## config.mk

```make
export PLATFORM = asap7
export DESIGN_NAME = eth_frame_send
export DESIGN_NICKNAME = d
export VERILOG_FILES = /design/src/rtl/eth_frame_send.sv
export SDC_FILE = /design/constraint.sdc
export NUM_CORES = 1
export LEC_CHECK = 0
export ABC_CLOCK_PERIOD_IN_PS = 536
export BUFFER_PORTS_ARGS = -buffer_cell BUFx2_ASAP7_75t_R
export CAP_MARGIN = 10
export CORE_MARGIN = 1.2
export CORE_UTILIZATION = 25
export CORNER = TC
export CTS_CLUSTER_DIAMETER = 5
export DETAILED_ROUTE_END_ITERATION = 10
export GPL_TIMING_DRIVEN = 0
export REMOVE_ABC_BUFFERS = 1
export SETUP_SLACK_MARGIN = 10.0
export SYNTH_ARGS = -nofsm -noshare
export SYNTH_HDL_FRONTEND = slang
export SYNTH_SLANG_ARGS = --single-unit
```

## constraint.sdc

```tcl
# times in ps, capacitances in fF
create_clock -name clk -period 536 [get_ports clk]
set_input_delay 53.6 -clock clk [delete_from_list [all_inputs] [get_ports clk]]
set_output_delay 53.6 -clock clk [all_outputs]
set_load 3 [all_outputs]
```

## src/rtl/eth_frame_send.sv

```systemverilog
// eth_frame_send: byte-wide Ethernet II transmitter with streamed payload, zero padding and CRC-32 FCS.
// Define ETH_FRAME_SEND_VLAN_EN to add optional 802.1Q tag insertion (i_vlan_tci/i_vlan_en).
module eth_frame_send #(
    parameter int PREAMBLE_LEN = 7,
    parameter int MIN_PAYLOAD  = 46,
    parameter int MAX_PAYLOAD  = 1500,
    parameter int IFG_LEN      = 12
) (
    input  logic        clk,
    input  logic        rst_n,
    input  logic        i_start,
    output logic        o_ready,
    input  logic [47:0] i_dst_mac,
    input  logic [47:0] i_src_mac,
    input  logic [15:0] i_ether_type,
`ifdef ETH_FRAME_SEND_VLAN_EN
    input  logic [15:0] i_vlan_tci,
    input  logic        i_vlan_en,
`endif
    input  logic [7:0]  i_pl_data,
    input  logic        i_pl_valid,
    input  logic        i_pl_last,
    output logic        o_pl_ready,
    output logic [7:0]  o_data,
    output logic        o_tx_en,
    output logic        o_tx_er,
    output logic [31:0] o_crc32,
    output logic        o_done,
    output logic        o_trunc
);

    typedef enum logic [3:0] {
        S_IDLE, S_PRE, S_SFD, S_DST, S_SRC,
`ifdef ETH_FRAME_SEND_VLAN_EN
        S_VLAN,
`endif
        S_TYPE, S_PAY, S_PAD, S_FCS, S_IFG
    } state_t;

`ifdef ETH_FRAME_SEND_VLAN_EN
    localparam int HW = 144;
`else
    localparam int HW = 112;
`endif
    localparam logic [10:0] PRE_LAST = 11'(PREAMBLE_LEN - 1);
    localparam logic [10:0] MAX_CNT  = 11'(MAX_PAYLOAD);
    localparam logic [10:0] IFG_LAST = 11'(IFG_LEN);

    state_t        state_q, state_d, src_next;
    logic [10:0]   cnt_q, cnt_d, cnt_inc, min_eff;
    logic [HW-1:0] hdr_q, hdr_d, hdr_load;
    logic [31:0]   crc_q, crc_d;
    logic [7:0]    data_q, data_d;
    logic          tx_en_q, tx_en_d, tx_er_q, tx_er_d;
    logic          done_q, done_d, trunc_q, trunc_d;
    logic          hdr_sel, crc_en;

    function automatic logic [31:0] crc_byte(input logic [31:0] c, input logic [7:0] d);
        logic [31:0] r;
        r = c ^ {24'h0, d};
        for (int i = 0; i < 8; i++) r = r[0] ? (r >> 1) ^ 32'hEDB88320 : r >> 1;
        return r;
    endfunction

    // Header fields are flattened into one shift register; DST..TYPE just pop its top byte.
`ifdef ETH_FRAME_SEND_VLAN_EN
    logic vlan_q;
    assign hdr_load = i_vlan_en ? {i_dst_mac, i_src_mac, 16'h8100, i_vlan_tci, i_ether_type}
                                : {i_dst_mac, i_src_mac, i_ether_type, 32'h0};
    assign min_eff  = vlan_q ? 11'(MIN_PAYLOAD - 4) : 11'(MIN_PAYLOAD);
    assign src_next = vlan_q ? S_VLAN : S_TYPE;
    always_ff @(posedge clk or negedge rst_n) begin
        if (!rst_n)
            vlan_q <= 1'b0;
        else if (state_q == S_IDLE && i_start)
            vlan_q <= i_vlan_en;
    end
`else
    assign hdr_load = {i_dst_mac, i_src_mac, i_ether_type};
    assign min_eff  = 11'(MIN_PAYLOAD);
    assign src_next = S_TYPE;
`endif

    assign cnt_inc    = cnt_q + 11'd1;
    assign o_ready    = state_q == S_IDLE;
    assign o_pl_ready = state_q == S_PAY;
    assign o_data     = data_q;
    assign o_tx_en    = tx_en_q;
    assign o_tx_er    = tx_er_q;
    assign o_crc32    = crc_q;
    assign o_done     = done_q;
    assign o_trunc    = trunc_q;

    // Each cycle prepares the byte that appears on o_data after the next edge.
    always_comb begin
        state_d = state_q;
        cnt_d   = cnt_inc;
        hdr_d   = hdr_q;
        crc_d   = crc_q;
        data_d  = 8'h00;
        tx_en_d = 1'b0;
        tx_er_d = 1'b0;
        done_d  = 1'b0;
        trunc_d = 1'b0;
        hdr_sel = 1'b0;
        crc_en  = 1'b0;
        case (state_q)
            S_IDLE: begin
                cnt_d = 11'd1;
                if (i_start) begin
                    hdr_d   = hdr_load;
                    data_d  = 8'h55;
                    tx_en_d = 1'b1;
                    state_d = PREAMBLE_LEN == 1 ? S_SFD : S_PRE;
                end
            end
            S_PRE: begin
                data_d  = 8'h55;
                tx_en_d = 1'b1;
                if (cnt_q == PRE_LAST) state_d = S_SFD;
            end
            S_SFD: begin
                data_d  = 8'hD5;
                tx_en_d = 1'b1;
                crc_d   = '1;
                cnt_d   = '0;
                state_d = S_DST;
            end
            S_DST: begin
                hdr_sel = 1'b1;
                if (cnt_q == 11'd5) state_d = S_SRC;
            end
            S_SRC: begin
                hdr_sel = 1'b1;
                if (cnt_q == 11'd5) state_d = src_next;
            end
`ifdef ETH_FRAME_SEND_VLAN_EN
            S_VLAN: begin
                hdr_sel = 1'b1;
                if (cnt_q == 11'd3) state_d = S_TYPE;
            end
`endif
            S_TYPE: begin
                hdr_sel = 1'b1;
                if (cnt_q == 11'd1) state_d = S_PAY;
            end
            S_PAY: begin
                tx_en_d = 1'b1;
                if (!i_pl_valid) begin
                    tx_er_d = 1'b1;
                    cnt_d   = '0;
                    state_d = S_IFG;
                end else begin
                    data_d = i_pl_data;
                    crc_en = 1'b1;
                    if (i_pl_last || cnt_inc == MAX_CNT) begin
                        trunc_d = !i_pl_last;
                        state_d = cnt_inc < min_eff ? S_PAD : S_FCS;
                        cnt_d   = cnt_inc < min_eff ? cnt_inc : '0;
                    end
                end
            end
            S_PAD: begin
                tx_en_d = 1'b1;
                crc_en  = 1'b1;
                if (cnt_inc >= min_eff) begin
                    state_d = S_FCS;
                    cnt_d   = '0;
                end
            end
            S_FCS: begin
                tx_en_d = 1'b1;
                data_d  = ~crc_q[{cnt_q[1:0], 3'b000} +: 8];
                if (cnt_q == 11'd3) begin
                    state_d = S_IFG;
                    cnt_d   = '0;
                end
            end
            S_IFG: begin
                done_d = cnt_q == '0;
                if (cnt_q == IFG_LAST) begin
                    state_d = S_IDLE;
                    cnt_d   = '0;
                end
            end
            default: state_d = S_IDLE;
        endcase
        if (hdr_sel) begin
            data_d  = hdr_q[HW-1 -: 8];
            tx_en_d = 1'b1;
            hdr_d   = hdr_q << 8;
            crc_en  = 1'b1;
            if (state_d != state_q) cnt_d = '0;
        end
        if (crc_en) crc_d = crc_byte(crc_q, data_d);
    end

    always_ff @(posedge clk or negedge rst_n) begin
        if (!rst_n) begin
            state_q <= S_IDLE;
            cnt_q   <= '0;
            hdr_q   <= '0;
            crc_q   <= '0;
            data_q  <= '0;
            tx_en_q <= 1'b0;
            tx_er_q <= 1'b0;
            done_q  <= 1'b0;
            trunc_q <= 1'b0;
        end else begin
            state_q <= state_d;
            cnt_q   <= cnt_d;
            hdr_q   <= hdr_d;
            crc_q   <= crc_d;
            data_q  <= data_d;
            tx_en_q <= tx_en_d;
            tx_er_q <= tx_er_d;
            done_q  <= done_d;
            trunc_q <= trunc_d;
        end
    end

endmodule

```

## asap7_excerpts/config.mk

```make
# From asap7/config.mk (excerpt)
# The design's config.mk overrides what is set with ?=.
export DONT_USE_CELLS          = *x1p*_ASAP7* *xp*_ASAP7*
export DONT_USE_CELLS          += SDF* ICG*
export IO_PLACER_H             ?= M4
export IO_PLACER_V             ?= M5
export MIN_ROUTING_LAYER       ?= M2
export MIN_CLK_ROUTING_LAYER   ?= M4
export MAX_ROUTING_LAYER       ?= M7
```

## asap7_excerpts/tech.lef

```lef
# From asap7/lef/asap7_tech_1x_201209.lef (excerpt)
LAYER M1
  TYPE ROUTING ;
  DIRECTION VERTICAL ;
  PITCH 0.036 ;
  WIDTH 0.018 ;
END M1
LAYER M2
  TYPE ROUTING ;
  DIRECTION HORIZONTAL ;
  WIDTH 0.018 ;
  PITCH 0.045 0.036 ;
END M2
LAYER M3
  TYPE ROUTING ;
  DIRECTION VERTICAL ;
  PITCH 0.036 ;
  WIDTH 0.018 ;
END M3
LAYER M4
  TYPE ROUTING ;
  DIRECTION HORIZONTAL ;
  PITCH 0.048 ;
  WIDTH 0.024 ;
END M4
LAYER M5
  TYPE ROUTING ;
  DIRECTION VERTICAL ;
  PITCH 0.048 ;
  WIDTH 0.024 ;
END M5
LAYER M6
  TYPE ROUTING ;
  DIRECTION HORIZONTAL ;
  PITCH 0.064 ;
  WIDTH 0.032 ;
END M6
LAYER M7
  TYPE ROUTING ;
  DIRECTION VERTICAL ;
  PITCH 0.064 ;
  WIDTH 0.032 ;
  TYPE ROUTING ;
  DIRECTION VERTICAL ;
END M7
# From asap7/lef/asap7sc7p5t_28_R_1x_220121a.lef (excerpt)
SITE asap7sc7p5t
  CLASS CORE ;
  SIZE 0.054 BY 0.270 ;
END asap7sc7p5t
```

## asap7_excerpts/setRC.tcl

```tcl
# From asap7/setRC.tcl (excerpt)
# Resistance in kohm and capacitance in fF, per um of wire. Final timing uses extracted values instead.
set_layer_rc -layer M2 -resistance 4.62311E-02 -capacitance 1.84542E-01
set_layer_rc -layer M3 -resistance 3.63251E-02 -capacitance 1.53955E-01
set_layer_rc -layer M4 -resistance 2.03083E-02 -capacitance 1.89434E-01
set_layer_rc -layer M5 -resistance 1.93005E-02 -capacitance 1.71593E-01
set_layer_rc -layer M6 -resistance 1.18619E-02 -capacitance 1.76146E-01
set_layer_rc -layer M7 -resistance 1.25311E-02 -capacitance 1.47030E-01
set_wire_rc -signal -resistance 3.23151E-02 -capacitance 1.73323E-01
set_wire_rc -clock -resistance 5.13971E-02 -capacitance 1.44549E-01
```

## asap7_excerpts/cells.lib

```liberty
/* Excerpt of the cell library that the flow read, with its values unchanged. Cells: for some kinds
   of gate, the type with the most total area after synthesis. Some cells of the worst setup path
   after layout are included. Some of that path's arcs have their delay table, with only the index
   points near the path's slews and loads. Of an arc's conditions, only those that set its delay on
   the path are kept. Further tables are examples, with their first few index points only. All files
   have the units and conditions of the first. Other cells, attributes and tables are omitted. */
/* asap7/lib/NLDM/asap7sc7p5t_AO_RVT_TT_nldm_211120.lib.gz */
library (asap7sc7p5t_AO_RVT_TT_nldm_211120) {
  delay_model : table_lookup;
  capacitive_load_unit (1,ff);
  leakage_power_unit : "1pW";
  time_unit : "1ps";
  voltage_unit : "1V";
  input_threshold_pct_fall : 50;
  input_threshold_pct_rise : 50;
  nom_temperature : 25;
  nom_voltage : 0.7;
  output_threshold_pct_fall : 50;
  output_threshold_pct_rise : 50;
  slew_lower_threshold_pct_fall : 10;
  slew_lower_threshold_pct_rise : 10;
  slew_upper_threshold_pct_fall : 90;
  slew_upper_threshold_pct_rise : 90;
  operating_conditions (PVT_0P7V_25C) {
    process : 1;
    temperature : 25;
    voltage : 0.7;
  }
  lu_table_template (delay_template_7x7_x1) {
    variable_1 : input_net_transition;
    variable_2 : total_output_net_capacitance;
  }
  power_lut_template (power_template_7x7_x1) {
    variable_1 : input_transition_time;
    variable_2 : total_output_net_capacitance;
  }
  cell (AO221x1_ASAP7_75t_R) {
    area : 0.1458;
    leakage_power () {
      value : 116.07;
    }
    pin (Y) {
      direction : output;
      function : "(A1 * A2) + (B1 * B2) + (C)";
      max_capacitance : 46.08;
      internal_power () {
        related_pin : "C";
        when : "(!A1 * !A2 * !B1 * !B2)";
        rise_power (power_template_7x7_x1) {
          index_1 ("5, 10, 20");
          index_2 ("0.72, 1.44");
          values ( \
            "0.0990244, 0.103006", \
            "0.0966452, 0.100456", \
            "0.0920174, 0.094723" \
          );
        }
      }
    }
    pin (A1) {
      direction : input;
      capacitance : 0.47191;
      rise_capacitance : 0.464921;
      fall_capacitance : 0.47191;
    }
    pin (A2) {
      direction : input;
      capacitance : 0.437606;
      rise_capacitance : 0.435392;
      fall_capacitance : 0.437606;
    }
    pin (B1) {
      direction : input;
      capacitance : 0.517836;
      rise_capacitance : 0.517645;
      fall_capacitance : 0.517836;
    }
    pin (B2) {
      direction : input;
      capacitance : 0.484954;
      rise_capacitance : 0.484954;
      fall_capacitance : 0.479405;
    }
    pin (C) {
      direction : input;
      capacitance : 0.481658;
      rise_capacitance : 0.475252;
      fall_capacitance : 0.481658;
    }
  }
  cell (AO32x1_ASAP7_75t_R) {
    area : 0.11664;
    pin (Y) {
      direction : output;
      function : "(A1 * A2 * A3) + (B1 * B2)";
      max_capacitance : 46.08;
      timing () {
        related_pin : "B1";
        timing_sense : positive_unate;
        timing_type : combinational;
        when : "(A1 * A2 * !A3 * B2)";
        cell_rise (delay_template_7x7_x1) {
          index_1 ("80, 160, 320");
          index_2 ("0.72, 1.44, 2.88");
          values ( \
            "40.7469, 44.8893, 51.7971", \
            "51.1374, 55.6037, 62.7377", \
            "64.6468, 69.7932, 77.6064" \
          );
        }
      }
    }
    pin (A1) {
      direction : input;
      capacitance : 0.502399;
      rise_capacitance : 0.498511;
      fall_capacitance : 0.502399;
    }
    pin (A2) {
      direction : input;
      capacitance : 0.416872;
      rise_capacitance : 0.416872;
      fall_capacitance : 0.413182;
    }
    pin (A3) {
      direction : input;
      capacitance : 0.465327;
      rise_capacitance : 0.465327;
      fall_capacitance : 0.461051;
    }
    pin (B1) {
      direction : input;
      capacitance : 0.443051;
      rise_capacitance : 0.443051;
      fall_capacitance : 0.443037;
    }
    pin (B2) {
      direction : input;
      capacitance : 0.401133;
      rise_capacitance : 0.401133;
      fall_capacitance : 0.395474;
    }
  }
}
/* asap7/lib/NLDM/asap7sc7p5t_INVBUF_RVT_TT_nldm_220122.lib.gz */
library (asap7sc7p5t_INVBUF_RVT_TT_nldm_211120) {
  lu_table_template (delay_template_7x7_x1) {
    variable_1 : input_net_transition;
    variable_2 : total_output_net_capacitance;
  }
  cell (INVx1_ASAP7_75t_R) {
    area : 0.04374;
    leakage_power () {
      value : 51.1588;
    }
    pin (Y) {
      direction : output;
      function : "!A";
      max_capacitance : 46.08;
    }
    pin (A) {
      direction : input;
      capacitance : 0.619928;
      rise_capacitance : 0.619928;
      fall_capacitance : 0.619647;
    }
  }
  cell (INVx2_ASAP7_75t_R) {
    area : 0.05832;
    pin (Y) {
      direction : output;
      function : "!A";
      max_capacitance : 92.16;
      timing () {
        related_pin : "A";
        timing_sense : negative_unate;
        timing_type : combinational;
        cell_rise (delay_template_7x7_x1) {
          index_1 ("80, 160");
          index_2 ("5.76, 11.52");
          values ( \
            "38.1003, 53.869", \
            "52.263, 74.0819" \
          );
        }
      }
    }
    pin (A) {
      direction : input;
      capacitance : 1.19281;
      rise_capacitance : 1.19281;
      fall_capacitance : 1.19161;
    }
  }
}
/* asap7/lib/NLDM/asap7sc7p5t_OA_RVT_TT_nldm_211120.lib.gz */
library (asap7sc7p5t_OA_RVT_TT_nldm_211120) {
  lu_table_template (delay_template_7x7_x1) {
    variable_1 : input_net_transition;
    variable_2 : total_output_net_capacitance;
  }
  cell (OA31x2_ASAP7_75t_R) {
    area : 0.2187;
    pin (Y) {
      direction : output;
      function : "(A1 * B1) + (A2 * B1) + (A3 * B1)";
      max_capacitance : 92.16;
      timing () {
        related_pin : "A2";
        timing_sense : positive_unate;
        timing_type : combinational;
        cell_rise (delay_template_7x7_x1) {
          index_1 ("10, 20");
          index_2 ("1.44, 2.88");
          values ( \
            "27.3955, 31.3509", \
            "30.4807, 34.4155" \
          );
        }
      }
    }
    pin (A1) {
      direction : input;
      capacitance : 0.881756;
      rise_capacitance : 0.865563;
      fall_capacitance : 0.881756;
    }
    pin (A2) {
      direction : input;
      capacitance : 0.886317;
      rise_capacitance : 0.871746;
      fall_capacitance : 0.886317;
    }
    pin (A3) {
      direction : input;
      capacitance : 1.06364;
      rise_capacitance : 1.06364;
      fall_capacitance : 1.06217;
    }
    pin (B1) {
      direction : input;
      capacitance : 0.5018;
      rise_capacitance : 0.5018;
      fall_capacitance : 0.494049;
    }
  }
}
/* asap7/lib/NLDM/asap7sc7p5t_SEQ_RVT_TT_nldm_220123.lib */
library (asap7sc7p5t_SEQ_RVT_TT_nldm_220123) {
  lu_table_template (delay_template_7x7) {
    variable_1 : input_net_transition;
    variable_2 : total_output_net_capacitance;
  }
  power_lut_template (passive_power_template_7x1) {
    variable_1 : input_transition_time;
  }
  cell (DFFASRHQNx1_ASAP7_75t_R) {
    area : 0.37908;
    leakage_power () {
      value : 288.555;
    }
    pin (QN) {
      direction : output;
      function : "IQN";
      max_capacitance : 46.08;
      timing () {
        related_pin : "CLK";
        timing_sense : non_unate;
        timing_type : rising_edge;
        cell_fall (delay_template_7x7) {
          index_1 ("10, 20");
          index_2 ("5.76, 11.52, 23.04");
          values ( \
            "82.3745, 103.994, 142.767", \
            "85.7377, 107.359, 146.133" \
          );
        }
      }
    }
    pin (CLK) {
      direction : input;
      capacitance : 0.462899;
      rise_capacitance : 0.462899;
      fall_capacitance : 0.461096;
      internal_power () {
        when : "(!D * !RESETN * !SETN * !QN)";
        rise_power (passive_power_template_7x1) {
          index_1 ("5, 10, 20");
          values ( \
            "0.267014, 0.264108, 0.259228" \
          );
        }
      }
    }
    pin (D) {
      direction : input;
      capacitance : 0.561679;
      rise_capacitance : 0.561679;
      fall_capacitance : 0.558755;
    }
    pin (RESETN) {
      direction : input;
      capacitance : 0.73979;
      rise_capacitance : 0.73979;
      fall_capacitance : 0.737324;
    }
    pin (SETN) {
      direction : input;
      capacitance : 1.07945;
      rise_capacitance : 1.07724;
      fall_capacitance : 1.07945;
    }
    ff (IQN,IQNN) {
      clear : "!SETN";
      clocked_on : "CLK";
      next_state : "!D";
      preset : "!RESETN";
    }
  }
}
/* asap7/lib/NLDM/asap7sc7p5t_SIMPLE_RVT_TT_nldm_211120.lib.gz */
library (asap7sc7p5t_SIMPLE_RVT_TT_nldm_211120) {
  lu_table_template (delay_template_7x7_x1) {
    variable_1 : input_net_transition;
    variable_2 : total_output_net_capacitance;
  }
  cell (AND3x1_ASAP7_75t_R) {
    area : 0.08748;
    leakage_power () {
      value : 100.76;
    }
    pin (Y) {
      direction : output;
      function : "(A * B * C)";
      max_capacitance : 46.08;
    }
    pin (A) {
      direction : input;
      capacitance : 0.589755;
      rise_capacitance : 0.589102;
      fall_capacitance : 0.589755;
    }
    pin (B) {
      direction : input;
      capacitance : 0.553015;
      rise_capacitance : 0.553015;
      fall_capacitance : 0.541101;
    }
    pin (C) {
      direction : input;
      capacitance : 0.55229;
      rise_capacitance : 0.55229;
      fall_capacitance : 0.539277;
    }
  }
  cell (XNOR2x2_ASAP7_75t_R) {
    area : 0.16038;
    leakage_power () {
      value : 236.537;
    }
    pin (Y) {
      direction : output;
      function : "(A * B) + (!A * !B)";
      max_capacitance : 92.16;
      timing () {
        related_pin : "B";
        timing_sense : negative_unate;
        timing_type : combinational;
        when : "!A";
        cell_fall (delay_template_7x7_x1) {
          index_1 ("20, 40");
          index_2 ("5.76, 11.52, 23.04");
          values ( \
            "47.8217, 58.1077, 77.2829", \
            "51.7357, 62.0223, 81.1895" \
          );
        }
      }
    }
    pin (A) {
      direction : input;
      capacitance : 0.972655;
      rise_capacitance : 0.968393;
      fall_capacitance : 0.972655;
    }
    pin (B) {
      direction : input;
      capacitance : 0.940348;
      rise_capacitance : 0.940348;
      fall_capacitance : 0.83577;
    }
  }
}
```

### Use of the excerpt's cells after synthesis

Instances and area:

| cell | count | area of all instances (um^2) |
|---|---|---|
| DFFASRHQNx1 | 171 | 64.823 |
| AO221x1 | 108 | 15.746 |
| AND3x1 | 137 | 11.985 |
| XNOR2x2 | 69 | 11.066 |
| INVx1 | 184 | 8.048 |
| AO32x1 | 10 | 1.166 |
| OA31x2 | 2 | 0.437 |
| types not in the excerpt (27) | 274 | 27.717 |
| total | 955 | 140.989 |

### Slew, load and delay along the final worst setup path

With extracted wires. A load is pins plus wire; the timer also models wire resistance, so a delay can differ from the table's value at that load.

| start of the path | value |
|---|---|
| kind | reg2reg |
| launch clock arrival | 80.1 ps |

Arcs:

| cell | arc | edge in and out | input wire delay (ps) | slew at the input (ps) | output load (fF) | cell delay (ps) | arrival at the output (ps) |
|---|---|---|---|---|---|---|---|
| DFFASRHQNx1 | CLK->QN | rise->fall | 0.0 | 14.3 | 11.07 | 103.2 | 183.3 |
| INVx2 | A->Y | fall->rise | 0.6 | 94.3 | 6.34 | 41.8 | 225.7 |
| AND5x2 | A->Y | rise->rise | 1.4 | 51.4 | 15.23 | 71.3 | 298.3 |
| AO32x1 | B1->Y | rise->rise | 1.5 | 80.4 | 1.53 | 45.3 | 345.1 |
| AO211x2 | C->Y | rise->rise | 0.4 | 22.6 | 2.94 | 30.6 | 376.0 |
| XNOR2x2 | B->Y | rise->rise | 0.6 | 21.4 | 7.17 | 40.2 | 416.8 |
| XNOR2x2 | B->Y | rise->fall | 0.9 | 38.5 | 8.29 | 55.3 | 473.0 |
| XOR2x2 | B->Y | fall->rise | 1.6 | 37.1 | 1.97 | 44.2 | 518.8 |
| AND3x1 | A->Y | rise->rise | 0.1 | 15.5 | 0.97 | 26.0 | 544.9 |
| OA31x2 | A2->Y | rise->rise | 0.1 | 15.0 | 0.71 | 26.9 | 571.9 |

| at the end point | value |
|---|---|
| data arrival time | 572.0 ps |
| data required time | 596.4 ps |
| setup slack | 24.4 ps |

==> impl_summary.txt <==
----------------------------------------------------
[Status]
  Result of the run ... finished, final reports clean

[Logic synthesis]
  YS warnings ... 1
  Synthesized instance count ... roughly 960
  Cell taking the most area after synthesis ... DFFASRHQNx1
  List of most frequent post-synthesis cells ... 184 x INVx1, 171 x DFFASRHQNx1, 137 x AND3x1
  Leading cell type by number of instances after synthesis ... INVx1
  Post-synth top area share ... a little under half
  Mapped Avg Cell Area ... approximately 0.15 µm²
  Async set-reset flop share out of synthesis ... 100%
  Post-synthesis sequential area ratio ... a little under half
  Cell area after synthesis ... ~140 µm²
  Count of unique library cells instantiated by Yosys ... 34
  Most used DFF post-synth ... DFFASRHQNx1
  Total of flip-flops plus latches after synthesis ... around 170
  Cell types with the largest area share after synthesis ... DFFASRHQNx1 46%, AO221x1 11%, AND3x1 8.5%, XNOR2x2 7.8%, INVx1 5.7%

[Drt]
  Initial DRC count ... 399
  Via Count ... about 11000
  Mean number of vias per cell ... around 7
  WL final ... about 3.6 mm
  Total DRC errors in the routed layout ... 0
  TritonRoute pass-1 iters ... 4
  Final routed wire length divided by cell count ... between 2 and 2.5 µm
  Post-detailed-route count of antenna-violating nets ... 0

[STA]
  Worst clock skew ... 8.24 ps
  Unrepaired setup endpoints after global routing ... no
  Worst hold-check slack ... ~5.4 ps
  Final min period ... ~510 ps
  Final-report setup violation count ... 0
  Period utilization ... ~95%
  Hold Vio Cnt, Final ... 0
  Final number of max-transition violations ... 0
  Maximum operating frequency ... 1.95 GHz
  Worst slew margin ... between 40% and 50%
  Slew @ Worst Pin ... 171 ps
  Post-route setup slack ... 24.4 ps

[CTS]
  Clk slew on worst S/H paths ... 17 ps
  Latest clock arrival within the worst-skew pair ... roughly 84 ps
  Clock sink count ... about 170
  CTS H-tree lvls ... 4
  CTS Buffer Depth ... 2
  Inserted Clock Buffers ... 17
  Library cell used as clock root buffer ... BUFx8
  TritonCTS clock tree ... done

[Critical path]
  Start of the worst register-to-register path ... state_q[1]
  Setup crit start kind ... flop
  Critical path capture point ... o_crc32[19]
  Data arrival at the endpoint of the critical path ... ~570 ps
  Critical Setup Path Class ... reg -> reg
  Setup crit end kind ... flop
  Worst reg2reg endpoint ... o_crc32[19]
  Reg2Reg Setup Slack ... roughly 24 ps
  Critical Path RT ... 596 ps
  CP Launch Point ... state_q[1]
  Logic depth of the worst register-to-register path ... 9
  Crit-path max FO ... 13

[Cells and area]
  # fillers ... 2477
  Sequential standard cell area ... roughly 65 µm²
  Fraction of layout instances using a drive strength above 1 ... roughly a third
  Area taken by multi-input logic gates ... about 63 µm²
  Ant diodes ... 0
  Fin nets ... 1459
  Cell area after layout ... between 150 and 200 µm²
  Synth-to-Final Area Change ... 27.9%

[Floorplanning]
  Die footprint ... about 700 µm²
  Cell Rows ... 87
  Horizontal extent of the die ... roughly 26 µm
  I/O Pins ... 171
  Die height ... ~26 µm
  Effective utilization at floorplan ... 25.4%
  Core ar. ... roughly 560 µm²

[Power and ir drop]
  Net switching power ... between 1 and 1.5 mW
  Clock network power share ... roughly 16%
  Internal Pwr Total ... around 1.7 mW
  Static leakage ... 124 nW
  Relative contribution of sequential cells to total power ... approximately 25%
  Final Total Pwr ... between 2 and 3 mW
  Worst supply voltage drop on vdd ... approximately 5.7 mV
  Power density normalized to cell area ... roughly 15000 nW/µm²
  Comb pwr share ... between 50% and 60%
  Switching Fraction ... a little under two fifths

[Flow run]
  Maximum capacitance violations ... 0

[GRT]
  Largest net degree at the start of global routing ... 63
  Total congestion overflow ... 0
  Overall fraction of global-route tracks in use ... 6.33%
  Number of global-route vias before repair ... ~9700
  Wire length of the first global-routing pass ... about 5.4 mm

[Place]
  Placed standard-cell area ... roughly 170 µm²
  Post-detail-place hpwl ... between 2 and 3 mm
  Dpl ws ... -27.2 ps
  Buffers on Ports ... between 150 and 200
  Placer congestion estimate ... 0.550

[Hold path]
  HP Class ... in -> reg

----------------------------------------------------
registers in the layout (all words and copies together) (netlist names):
signal   count
state_q      4
o_crc32     32
o_tx_en      1
o_done       1
cnt_q       11
o_data       8
o_tx_er      1
hdr_q      112
o_trunc      1
worst min-delay path by stage:
stage	startpoint	endpoint	slack [ps]	depth (start not counted)
floorplan	rst_n	cnt_q[0]	32	0
global placement	o_crc32[27]	o_crc32[27]	57	1
detailed placement	o_crc32[27]	o_crc32[27]	58	1
CTS	i_ether_type[8]	hdr_q[8]	0.02	3
global route	i_src_mac[21]	hdr_q[37]	-0.3	3
finish	i_src_mac[3]	hdr_q[19]	5	3
power groups by stage:
stage | Clock (mW) | Sequential [mW] | Combinational (mW)
floorplan | 0 | 0.684 | 1.27
global placement | 0 | 0.710 | 1.47
detailed placement | 0 | 0.706 | 1.54
CTS | 0.448 | 0.692 | 1.56
global route | 0.461 | 0.690 | 1.65
finish | 0.440 | 0.680 | 1.58
layer usage:
layer  track usage [%]  vias up  wire length (µm)
M5                2.08        0               117
M2                14.9     6103              1420
M1                   -     3922                 -
M3                11.6      699              1630
M7                   0        -                 0
M6                   0        0                 0
M4                2.67       90               387
critical path, cell delays in order (launching register included):
cell and delay (ps):
DFFASRHQNx1 103, INVx2 42, AND5x2 71, AO32x1 45, AO211x2 31, XNOR2x2 40, XNOR2x2 55, XOR2x2 44
AND3x1 26, OA31x2 27
cell type report:
type / count / area share (%)
Clock buffer: 19 / 3.15
Clock inverter: 13 / 1.71
Inverter: 184 / 4.48
Multi-Input combinational cell: 530 / 35.0
Sequential cell: 171 / 35.9
Tap cell: 174 / 2.81
Tie cell: 171 / 4.15
Timing Repair Buffer: 259 / 12.8
cells by family (layout without fill, tap and decap cells):
group,count (synthesis),in the layout,synth area share (%)
AO/OA/AOI/OAI,213,213,20.6
XOR/XNOR,71,71,8.08
buffers and inverters,253,475,9.37
flip-flops,171,171,46.0
other,1,171,0.0310
AND/OR/NAND/NOR,246,246,15.9
layout by cell type, fill, tap and decap left out, types with 3 or more instances in the layout:
master / Yosys / routed
AOI21x1: 10 / 10
OR2x2: 9 / 9
INVx6: 0 / 3
OA211x2: 21 / 21
OR5x1: 4 / 4
OR4x1: 4 / 4
CKINVDCx5p33: 0 / 3
BUFx24: 0 / 4
AND5x1: 6 / 5
OA21x2: 6 / 6
AND3x1: 137 / 137
TIEHIx1: 1 / 171
NAND2x1: 35 / 35
XNOR2x2: 69 / 69
INVx1: 184 / 182
AO32x1: 10 / 10
AND4x1: 5 / 5
BUFx6f: 1 / 10
AO21x1: 18 / 18
AO221x1: 108 / 108
OR3x1: 14 / 13
BUFx2: 64 / 226
AOI22x1: 24 / 24
NAND3x1: 5 / 5
NOR2x1: 6 / 6
BUFx16f: 0 / 19
AO211x2: 4 / 4
BUFx10: 0 / 9
BUFx3: 4 / 6
DFFASRHQNx1: 171 / 171
AND2x2: 18 / 18
OAI21x1: 5 / 5
through the flow:
step | instances | utilization [%] | TNS (ps)
final | 1521 | 32.5 | 0
after global routing | 1521 | 32.5 | 0
after CTS | 1498 | 32.1 | 0
after detailed placement | 1422 | 29.9 | -165
after global placement | 1400 | 28.9 | -42153
after floorplan | 1056 | - | -19188
repair_timing:
item / 4_1_cts / 5_1_grt
setup buffers: 3 / 6
hold endpoints to repair: 93 / 20
endpoints found under the setup margin: 20 / 8
resized for setup: 4 / 0
hold buffers: 41 / 17
pin swaps: 0 / 0
Power figures use the tool's default switching activity.
